--- config.mk ---
export PLATFORM = asap7
export DESIGN_NAME = pipe_skid_reg
export DESIGN_NICKNAME = d
export VERILOG_FILES = /design/src/rtl/pipe_pkg.sv /design/src/rtl/pipe_sat_cnt.sv /design/src/rtl/pipe_skid_reg.sv
export SDC_FILE = /design/constraint.sdc
export NUM_CORES = 1
export LEC_CHECK = 0
export BUFFER_PORTS_ARGS = -buffer_cell BUFx2_ASAP7_75t_R
export CORE_UTILIZATION = 46
export CORNER = BC
export DETAILED_ROUTE_END_ITERATION = 8
export GPL_TIMING_DRIVEN = 0
export PLACE_DENSITY = 0.68
export SLEW_MARGIN = 20
export SYNTH_ARGS = -nofsm -noshare
export SYNTH_HDL_FRONTEND = slang
export SYNTH_SLANG_ARGS = --single-unit
--- constraint.sdc ---
# times in ps, capacitances in fF
create_clock -name clk -period 200 [get_ports clk]
set_input_delay 30 -clock clk [delete_from_list [all_inputs] [get_ports clk]]
set_output_delay 30 -clock clk [all_outputs]
set_load 1 [all_outputs]
--- src/rtl/pipe_pkg.sv ---
// Shared pipeline-register types: skid-stage state encoding, default NOP bundle
// and field widths of the ID/EX, EX/MEM and MEM/WB stage bundles.
package pipe_pkg;

  typedef enum logic [1:0] {
    PIPE_EMPTY = 2'd0,
    PIPE_BUSY  = 2'd1,
    PIPE_FULL  = 2'd2
  } pipe_state_e;

  localparam int unsigned PIPE_REG_ID_W   = 4;
  localparam int unsigned PIPE_DATA_W     = 16;
  localparam int unsigned PIPE_IDEX_CTRL_W  = 8;
  localparam int unsigned PIPE_EXMEM_CTRL_W = 4;
  localparam int unsigned PIPE_MEMWB_CTRL_W = 2;

  localparam logic [PIPE_DATA_W-1:0] PIPE_NOP_DEFAULT = '0;

  typedef struct packed {
    logic [PIPE_IDEX_CTRL_W-1:0] ctrl;
    logic [PIPE_REG_ID_W-1:0]    rs1;
    logic [PIPE_REG_ID_W-1:0]    rs2;
    logic [PIPE_REG_ID_W-1:0]    rd;
    logic [PIPE_DATA_W-1:0]      op_a;
    logic [PIPE_DATA_W-1:0]      op_b;
  } pipe_idex_t;

  typedef struct packed {
    logic [PIPE_EXMEM_CTRL_W-1:0] ctrl;
    logic [PIPE_REG_ID_W-1:0]     rd;
    logic [PIPE_DATA_W-1:0]       alu_res;
    logic [PIPE_DATA_W-1:0]       st_data;
  } pipe_exmem_t;

  typedef struct packed {
    logic [PIPE_MEMWB_CTRL_W-1:0] ctrl;
    logic [PIPE_REG_ID_W-1:0]     rd;
    logic [PIPE_DATA_W-1:0]       wb_data;
  } pipe_memwb_t;

  // State encoding is chosen so that it equals the number of held entries.
  function automatic logic [1:0] pipe_occupancy(input pipe_state_e s);
    return 2'(s);
  endfunction

endpackage

--- src/rtl/pipe_sat_cnt.sv ---
// Saturating up-counter with enable; sticks at all-ones until reset.
module pipe_sat_cnt #(
  parameter int unsigned CNT_W = 16
) (
  input  logic             clk,
  input  logic             rst_n,
  input  logic             en_i,
  output logic [CNT_W-1:0] cnt_o
);

  logic [CNT_W-1:0] cnt_q, cnt_d;

  always_comb begin
    cnt_d = cnt_q;
    if (en_i && (cnt_q != {CNT_W{1'b1}})) begin
      cnt_d = cnt_q + CNT_W'(1);
    end
  end

  always_ff @(posedge clk or negedge rst_n) begin
    if (!rst_n) begin
      cnt_q <= '0;
    end else begin
      cnt_q <= cnt_d;
    end
  end

  assign cnt_o = cnt_q;

endmodule

--- src/rtl/pipe_skid_reg.sv ---
// Elastic valid/ready pipeline register with a two-entry skid buffer and flush-to-NOP.
// Optional stall/flush performance counters when PIPE_PERF_CNT_EN is defined.
module pipe_skid_reg
  import pipe_pkg::*;
#(
  parameter int unsigned       WIDTH     = PIPE_DATA_W,
  parameter logic [WIDTH-1:0]  NOP_VALUE = {WIDTH{1'b0}},
  parameter int unsigned       CNT_W     = 16
) (
  input  logic             clk,
  input  logic             rst,
  input  logic             flush,
  input  logic             in_valid,
  output logic             in_ready,
  input  logic [WIDTH-1:0] in_data,
  output logic             out_valid,
  input  logic             out_ready,
  output logic [WIDTH-1:0] out_data,
  output logic [1:0]       occupancy
`ifdef PIPE_PERF_CNT_EN
  ,
  output logic [CNT_W-1:0] stall_cnt,
  output logic [CNT_W-1:0] flush_cnt
`endif
);

  if (WIDTH < 1 || CNT_W < 1) begin : g_param_chk
    $error("pipe_skid_reg: WIDTH and CNT_W must be at least 1");
  end

  pipe_state_e      state_q, state_d;
  logic [WIDTH-1:0] main_q, main_d;
  logic [WIDTH-1:0] skid_q, skid_d;
  logic             in_ready_q, in_ready_d;
  logic             out_valid_q, out_valid_d;
  logic [1:0]       occ_q, occ_d;
  logic             load, unload;

  // Next-state and datapath; flush overrides any handshake on the same edge.
  always_comb begin
    state_d = state_q;
    main_d  = main_q;
    skid_d  = skid_q;
    load    = in_valid & in_ready_q;
    unload  = out_valid_q & out_ready;
    if (flush) begin
      state_d = PIPE_EMPTY;
      main_d  = NOP_VALUE;
      skid_d  = NOP_VALUE;
    end else begin
      unique case (state_q)
        PIPE_EMPTY: begin
          if (load) begin
            main_d  = in_data;
            state_d = PIPE_BUSY;
          end
        end
        PIPE_BUSY: begin
          if (load && !unload) begin
            skid_d  = in_data;
            state_d = PIPE_FULL;
          end else if (!load && unload) begin
            state_d = PIPE_EMPTY;
          end else if (load && unload) begin
            main_d  = in_data;
          end
        end
        PIPE_FULL: begin
          if (unload) begin
            main_d  = skid_q;
            state_d = PIPE_BUSY;
          end
        end
        default: state_d = PIPE_EMPTY;
      endcase
    end
    in_ready_d  = (state_d != PIPE_FULL);
    out_valid_d = (state_d != PIPE_EMPTY);
    occ_d       = pipe_occupancy(state_d);
  end

  always_ff @(posedge clk or negedge rst) begin
    if (!rst) begin
      state_q     <= PIPE_EMPTY;
      main_q      <= NOP_VALUE;
      skid_q      <= NOP_VALUE;
      in_ready_q  <= 1'b1;
      out_valid_q <= 1'b0;
      occ_q       <= 2'd0;
    end else begin
      state_q     <= state_d;
      main_q      <= main_d;
      skid_q      <= skid_d;
      in_ready_q  <= in_ready_d;
      out_valid_q <= out_valid_d;
      occ_q       <= occ_d;
    end
  end

  assign in_ready  = in_ready_q;
  assign out_valid = out_valid_q;
  assign out_data  = main_q;
  assign occupancy = occ_q;

`ifdef PIPE_PERF_CNT_EN
  logic stall_en, flush_en;

  assign stall_en = out_valid_q & ~out_ready;
  assign flush_en = flush & (occ_q != 2'd0);

  pipe_sat_cnt #(.CNT_W(CNT_W)) u_stall_cnt (
    .clk   (clk),
    .rst_n (rst),
    .en_i  (stall_en),
    .cnt_o (stall_cnt)
  );

  pipe_sat_cnt #(.CNT_W(CNT_W)) u_flush_cnt (
    .clk   (clk),
    .rst_n (rst),
    .en_i  (flush_en),
    .cnt_o (flush_cnt)
  );
`endif

endmodule
==> results of run 1 <==
==> stage by stage <==
stage                     power, mW  hold slack [ps]  worst slack [ps]
after detailed placement      0.436             43.3             -2.77
after global routing          0.621             8.16             0.319
after CTS                     0.602             9.11              5.51
after floorplan               0.384             4.21              17.1
final                         0.600             6.64              5.69
after global placement        0.435             43.3             -2.55
==> timing repair <==
action | in CTS | in global routing
setup buffers | 2 | 2
setup endpoints to repair | 11 | 3
hold buffers | 1 | 0
endpoints found under the hold margin | 1 | 0
pin swaps | 0 | 1
==> sequential cells by signal (all words and copies together), names as in the netlist <==
signal,flops
out_data,16
in_ready,1
skid_q,16
out_valid,1
occupancy,2
==> how the worst max path moves through the flow <==
stage                             from      endpoint  slack [ps]  depth (start not counted)
final                     occupancy[1]  occupancy[1]           6                          4
after global routing      occupancy[1]  occupancy[1]         0.3                          4
after CTS                 occupancy[1]  occupancy[1]           6                          4
after detailed placement  occupancy[0]     skid_q[8]          -3                          5
after global placement    occupancy[0]     skid_q[8]          -3                          5
after floorplan           occupancy[0]    skid_q[10]          17                          5
==> cells in the mapped netlist <==
cell	number	area (µm²)
AND2x2	2	0.175
OR2x2	1	0.0875
BUFx3	3	0.262
AO21x1	40	3.50
NAND2x1	1	0.0875
AOI221x1	1	0.204
OR3x1	1	0.0875
AOI21x1	1	0.117
INVx2	1	0.0583
OA21x2	2	0.204
NAND2x2	1	0.146
AND4x1	1	0.102
NOR2x2	1	0.146
BUFx6f	2	0.292
DFFASRHQNx1	36	13.6
OA211x2	16	1.87
BUFx2	9	0.656
INVx1	37	1.62
AO21x2	10	1.02
TIEHIx1	1	0.0437
OR4x1	1	0.102
AND2x4	1	0.146
INVx3	1	0.0729
AO221x2	1	0.160
AND3x1	33	2.89
==> metal layers <==
metal / vias up / global-route usage (%) / wire length (µm)
M4: 30 / 2.66 / 51
M6: 0 / 0 / 0
M2: 1126 / 16.3 / 222
M5: 0 / 3.08 / 29
M7: - / 0 / 0
M1: 823 / - / -
M3: 134 / 13.6 / 248
==> logic make-up (layout without fill, tap and decap cells) <==
kind of cell / count (synthesis) / count (layout) / synth area share, %
compound gates: 71 / 71 / 25.5
buf+inv: 53 / 105 / 10.7
flops: 36 / 36 / 49.3
other cells: 1 / 36 / 0.158
simple gates: 43 / 43 / 14.3
==> worst reg2reg max path: cells and delay by family, from the launching register on <==
kind | cells | stage delay [ps]
flip-flops | 1 | 46
AND/OR/NAND/NOR | 1 | 20
AO/OA/AOI/OAI | 2 | 57
buffers and inverters | 3 | 66
==> power groups by stage <==
stage | combinational (mW) | clock (mW) | sequential [mW]
2_1_floorplan | 0.148 | 0 | 0.237
3_3_place_gp | 0.197 | 0 | 0.238
3_5_place_dp | 0.198 | 0 | 0.238
4_1_cts | 0.203 | 0.169 | 0.230
5_1_grt | 0.216 | 0.174 | 0.231
6_report | 0.205 | 0.165 | 0.230
==> cells in the final DEF (no fill, tap or decap) <==
cell type / Yosys / final
INVx1: 37 / 37
AO221x2: 1 / 1
AND3x1: 33 / 33
OR2x2: 1 / 1
BUFx3: 3 / 7
BUFx2: 9 / 55
AND2x2: 2 / 2
NOR2x2: 1 / 1
OA21x2: 2 / 2
NAND2x1: 1 / 1
AND4x1: 1 / 1
AOI21x1: 1 / 1
BUFx8: 0 / 2
INVx3: 1 / 1
INVx2: 1 / 1
AOI221x1: 1 / 1
OR3x1: 1 / 1
TIEHIx1: 1 / 36
BUFx6f: 2 / 2
OR4x1: 1 / 1
OA211x2: 16 / 16
AO21x2: 10 / 10
DFFASRHQNx1: 36 / 36
AND2x4: 1 / 1
AO21x1: 40 / 40
NAND2x2: 1 / 1
==> layout make-up <==
cell class | count | area, µm²
sequential | 36 | 13.6
buffer | 14 | 1.21
inverter | 39 | 1.75
fill | 365 | 23.5
tie | 36 | 1.57
multi-input combinational | 114 | 11.0
clock buffer | 7 | 0.714
timing repair buffer | 45 | 3.34
tap | 56 | 1.63
==> results.yml, run 1 <==
final_layout:
  fin_cells: 347
  syn_to_final_growth_pct: 26.1
  diodes: 0
  post-route-util_pct: 59.8
  nets: 312
  finalInstanceArea_um2: 34.9
  layout-drive-gt1-share_pct: 35.4
sta:
  hold_violations: 0
  finalCriticalPeriod_ps: 194
  worst_slew_margin_rel_pct: 61.3
  max_freq_mhz: 5150
  slew_violations: 0
  fin_tns_setup_ps: 0
  worst_pin_slew_ps: 124
  finalCritPeriodShare_pct: 97.2
  rsz0062_at_grt: "no"
  finalClockSkew_ps: 3.36
  setup_violations: 0
floorplan:
  chipWidth_um: 9.76
  fp.dieArea_um2: 95.2
  start_util_pct: 47.4
  rows: 28
  ios: 41
  die_y_um: 9.76
  core_um2: 58.4
drt:
  ant_nets: 0
  wl_per_cell_um: 1.59
  drt-total-wl_um: 551
  num_vias: 2113
  drt-initial-drc-count: 32
  post-route-drc-count: 0
  via_per_inst: 6.09
  first_pass_iters: 4
yosys:
  synth_area_um2: 27.7
  postSynthCellCount: 204
  yosysSeqAreaShare_pct: 49.3
  avgSynthCellArea_um2: 0.136
  postSynthRegisterBits: 36
  synth_cell_types: 25
  yosysWarnings: 1
worst_setup_path:
  crit_path_start_kind: "flop"
  r2r_cells: 6
  path_cells: "INVx1, BUFx3, BUFx2, BUFx2"
  cp_max_fo: 10
  rrSetupSlack_ps: 8
  reg2reg_to: "out_data[4]"
  path_delay_family: "buffers and inverters"
  timing.critical_path.mode_cell: "BUFx2"
  slowest_stage: "DFFASRHQNx1"
  timing.rr.start: "occupancy[1]"
  crit_required_ps: 170
  worst-path-buf-inv: 4
  worstSetupEndpointType: "output pin"
  path_class: "reg -> out"
  slowest_delay_ps: 46
  arrival_ps: 164
grt:
  gr-total-overflow: 0
  grt_pass1_vias: 1945
  grt_start_max_net_pins: 37
  grtUsageTotal_pct: 7.27
  grt_first_pass_wirelength_um: 896
clocking:
  cts-root-buf: "BUFx2"
  clockBufferDepth: 2
  clk_pin_slew_ps: 24
  h-tree-depth: 2
  cts.sinks: 36
  postCtsResizedCells: 0
  cts_buffers: 5
  cts_tree: "done"
  clk-insertion-delay-late_ps: 38
placed_design:
  dp.cells: 335
  gp_congestion: 0.548
  placed_cell_area_um2: 33.8
  dpl.hpwl_um: 398
  io_buffers: 40
power_and_ir_drop:
  peakVddDrop_uv: 3840
  power_frac_comb_pct: 34.1
  switchingPower_uw: 200
  switching_share_pct: 33.4
  power.leakage_nw: 16.5
  p_int_uw: 400
  p_per_area_nw_per_um2: 17200
  p_clk_share_pct: 27.5
  seqPwrFrac_pct: 38.3
hold_path:
  hold_path.class: "in -> async"
flow_run:
  drv_cap: 0
outcome:
  status: "complete, no violations"
Power figures use the tool's default switching activity.
==> run 2: changes to the inputs <==
--- a/config.mk
+++ b/config.mk
@@ -11,6 +11,7 @@
 export DETAILED_ROUTE_END_ITERATION = 8
 export GPL_TIMING_DRIVEN = 0
 export PLACE_DENSITY = 0.68
+export SETUP_SLACK_MARGIN = 50.0
 export SLEW_MARGIN = 20
 export SYNTH_ARGS = -nofsm -noshare
 export SYNTH_HDL_FRONTEND = slang
==> run 2 against run 1 <==
  * Worst hold slack better by 0.88 ps
  * Routed wire length is 13% higher
  * Fmax is 7.4% higher
  * Die area stayed put
  * Sequential power hardly changed
  * Via count is 5.3% higher
  * Clock-buffer cell count is 1 higher
  * Critical path depth is 3 higher
  * Largest power group is now combinational logic
==> results.yml, run 2 (synthesis results as in run 1) <==
worst_setup_path:
  cp_max_fo: 6
  arrival_ps: 207
  worstSetupEndpointType: "flop"
  crit_path_start_kind: "flop"
  slowest_stage: "DFFASRHQNx1"
  path_cells: "INVx3, AND3x1, BUFx6f, AO221x2, BUFx3, AND3x1, AO21x1"
  rrSetupSlack_ps: 19
  crit_required_ps: 226
  slowest_delay_ps: 51
  path_class: "reg -> reg"
  timing.critical_path.mode_cell: "AND3x1"
floorplan:
  fp.dieArea_um2: 95.2
  start_util_pct: 47.4
  die_y_um: 9.76
  core_um2: 58.4
  chipWidth_um: 9.76
  rows: 28
  ios: 41
sta:
  rsz0062_at_grt: "yes"
  slew_violations: 0
  max_freq_mhz: 5530
  fin_tns_setup_ps: 0
  worst_slew_margin_rel_pct: 62.7
  setup_violations: 0
  finalCriticalPeriod_ps: 181
  finalCritPeriodShare_pct: 90.4
  worst_pin_slew_ps: 119
  finalClockSkew_ps: 3.16
  hold_violations: 0
clocking:
  cts_tree: "done"
  h-tree-depth: 2
  cts_buffers: 5
  clockBufferDepth: 2
  cts.sinks: 36
  cts-root-buf: "BUFx2"
  clk_pin_slew_ps: 24
  clk-insertion-delay-late_ps: 38
placed_design:
  gp_congestion: 0.534
  dpl.hpwl_um: 412
  placed_cell_area_um2: 34.0
  io_buffers: 40
drt:
  post-route-drc-count: 0
  ant_nets: 0
  wl_per_cell_um: 1.70
  first_pass_iters: 4
  drt-total-wl_um: 624
  drt-initial-drc-count: 23
  via_per_inst: 6.08
  num_vias: 2226
final_layout:
  diodes: 0
  layout_commonest_cell: "BUFx2"
  finalInstanceArea_um2: 37.8
  layout-drive-gt1-share_pct: 40.0
  mostFrequentLayoutCells: "50 x BUFx2, 40 x AO21x1, 36 x INVx1, 36 x DFFASRHQNx1, 36 x TIEHIx1"
  nets: 330
  syn_to_final_growth_pct: 36.5
power_and_ir_drop:
  power.leakage_nw: 20.1
  peakVddDrop_uv: 3870
  p_per_area_nw_per_um2: 16900
hold_path:
  hold_path.class: "in -> async"
grt:
  grtUsageTotal_pct: 8.29
  grt_pass1_vias: 2211
  gr-total-overflow: 0
  grt_start_max_net_pins: 37
  grt_first_pass_wirelength_mm: 1.01
outcome:
  status: "complete, no violations"
flow_run:
  drv_cap: 0
-- run 2: area by class of cell --
type	instances	area (µm²)
well taps	56	1.63
repair buffers	63	5.41
flip-flops and latches	36	13.6
multi-input cells	114	11.1
clock buffers	8	0.685
inverters	39	1.76
tie cells	36	1.57
fillers	359	20.6
plain buffers	14	2.00
-- run 2: what timing repair did --
action / in CTS / in global routing
resized for setup: 25 / 2
cloned: 4 / 1
setup buffers: 16 / 1
hold buffers: 1 / 0
endpoints found under the setup margin: 38 / 38
pin swaps: 3 / 0
hold endpoints to repair: 1 / 0
-- run 2: worst max-delay path, delay by kind of cell, from the launching register on --
family | cells | cell delay, ps
AO/OA/AOI/OAI | 2 | 38
flip-flops | 1 | 51
buffers and inverters | 3 | 40
AND/OR/NAND/NOR | 2 | 39
-- run 2: final timing paths --
path                              startpoint            to  cells past startpoint
worst min register to register  out_data[11]  out_data[11]                      2
worst min-delay path                     rst    skid_q[12]                      1
worst max-delay path                in_ready   out_data[7]                      7
worst max register to register      in_ready   out_data[7]                      7
max in group asynchronous                rst      in_ready                      1
min in group clk                  in_data[3]     skid_q[3]                      2
-- run 2: routing by layer --
| metal | GRT usage (%) | wire, µm | vias up |
|---|---|---|---|
| M4 | 2.02 | 51 | 30 |
| M3 | 17.1 | 308 | 128 |
| M6 | 0 | 0 | 0 |
| M1 | - | - | 860 |
| M2 | 17.7 | 235 | 1208 |
| M7 | 0 | 0 | - |
| M5 | 3.56 | 28 | 0 |
-- run 2: per-stage QoR --
step / setup WS (ps) / std cells / hold WS, ps / utilization [%] / total power, mW
finish: 19.1 / 366 / 7.51 / 64.8 / 0.641
global route: 14.4 / 366 / 6.42 / 64.8 / 0.662
CTS: 20.8 / 364 / 8.91 / 64.3 / 0.638
detailed placement: 11.2 / 335 / 43.0 / 58.3 / 0.442
global placement: 11.5 / 335 / 42.9 / 58.3 / 0.441
floorplan: 18.0 / 239 / 4.21 / - / 0.389
-- run 2: power breakdown --
part	switching [mW]	total [mW]	internal, mW
clock	0.0890	0.158	0.0688
sequential	0.0102	0.231	0.221
combinational	0.116	0.252	0.135
total	0.216	0.641	0.425
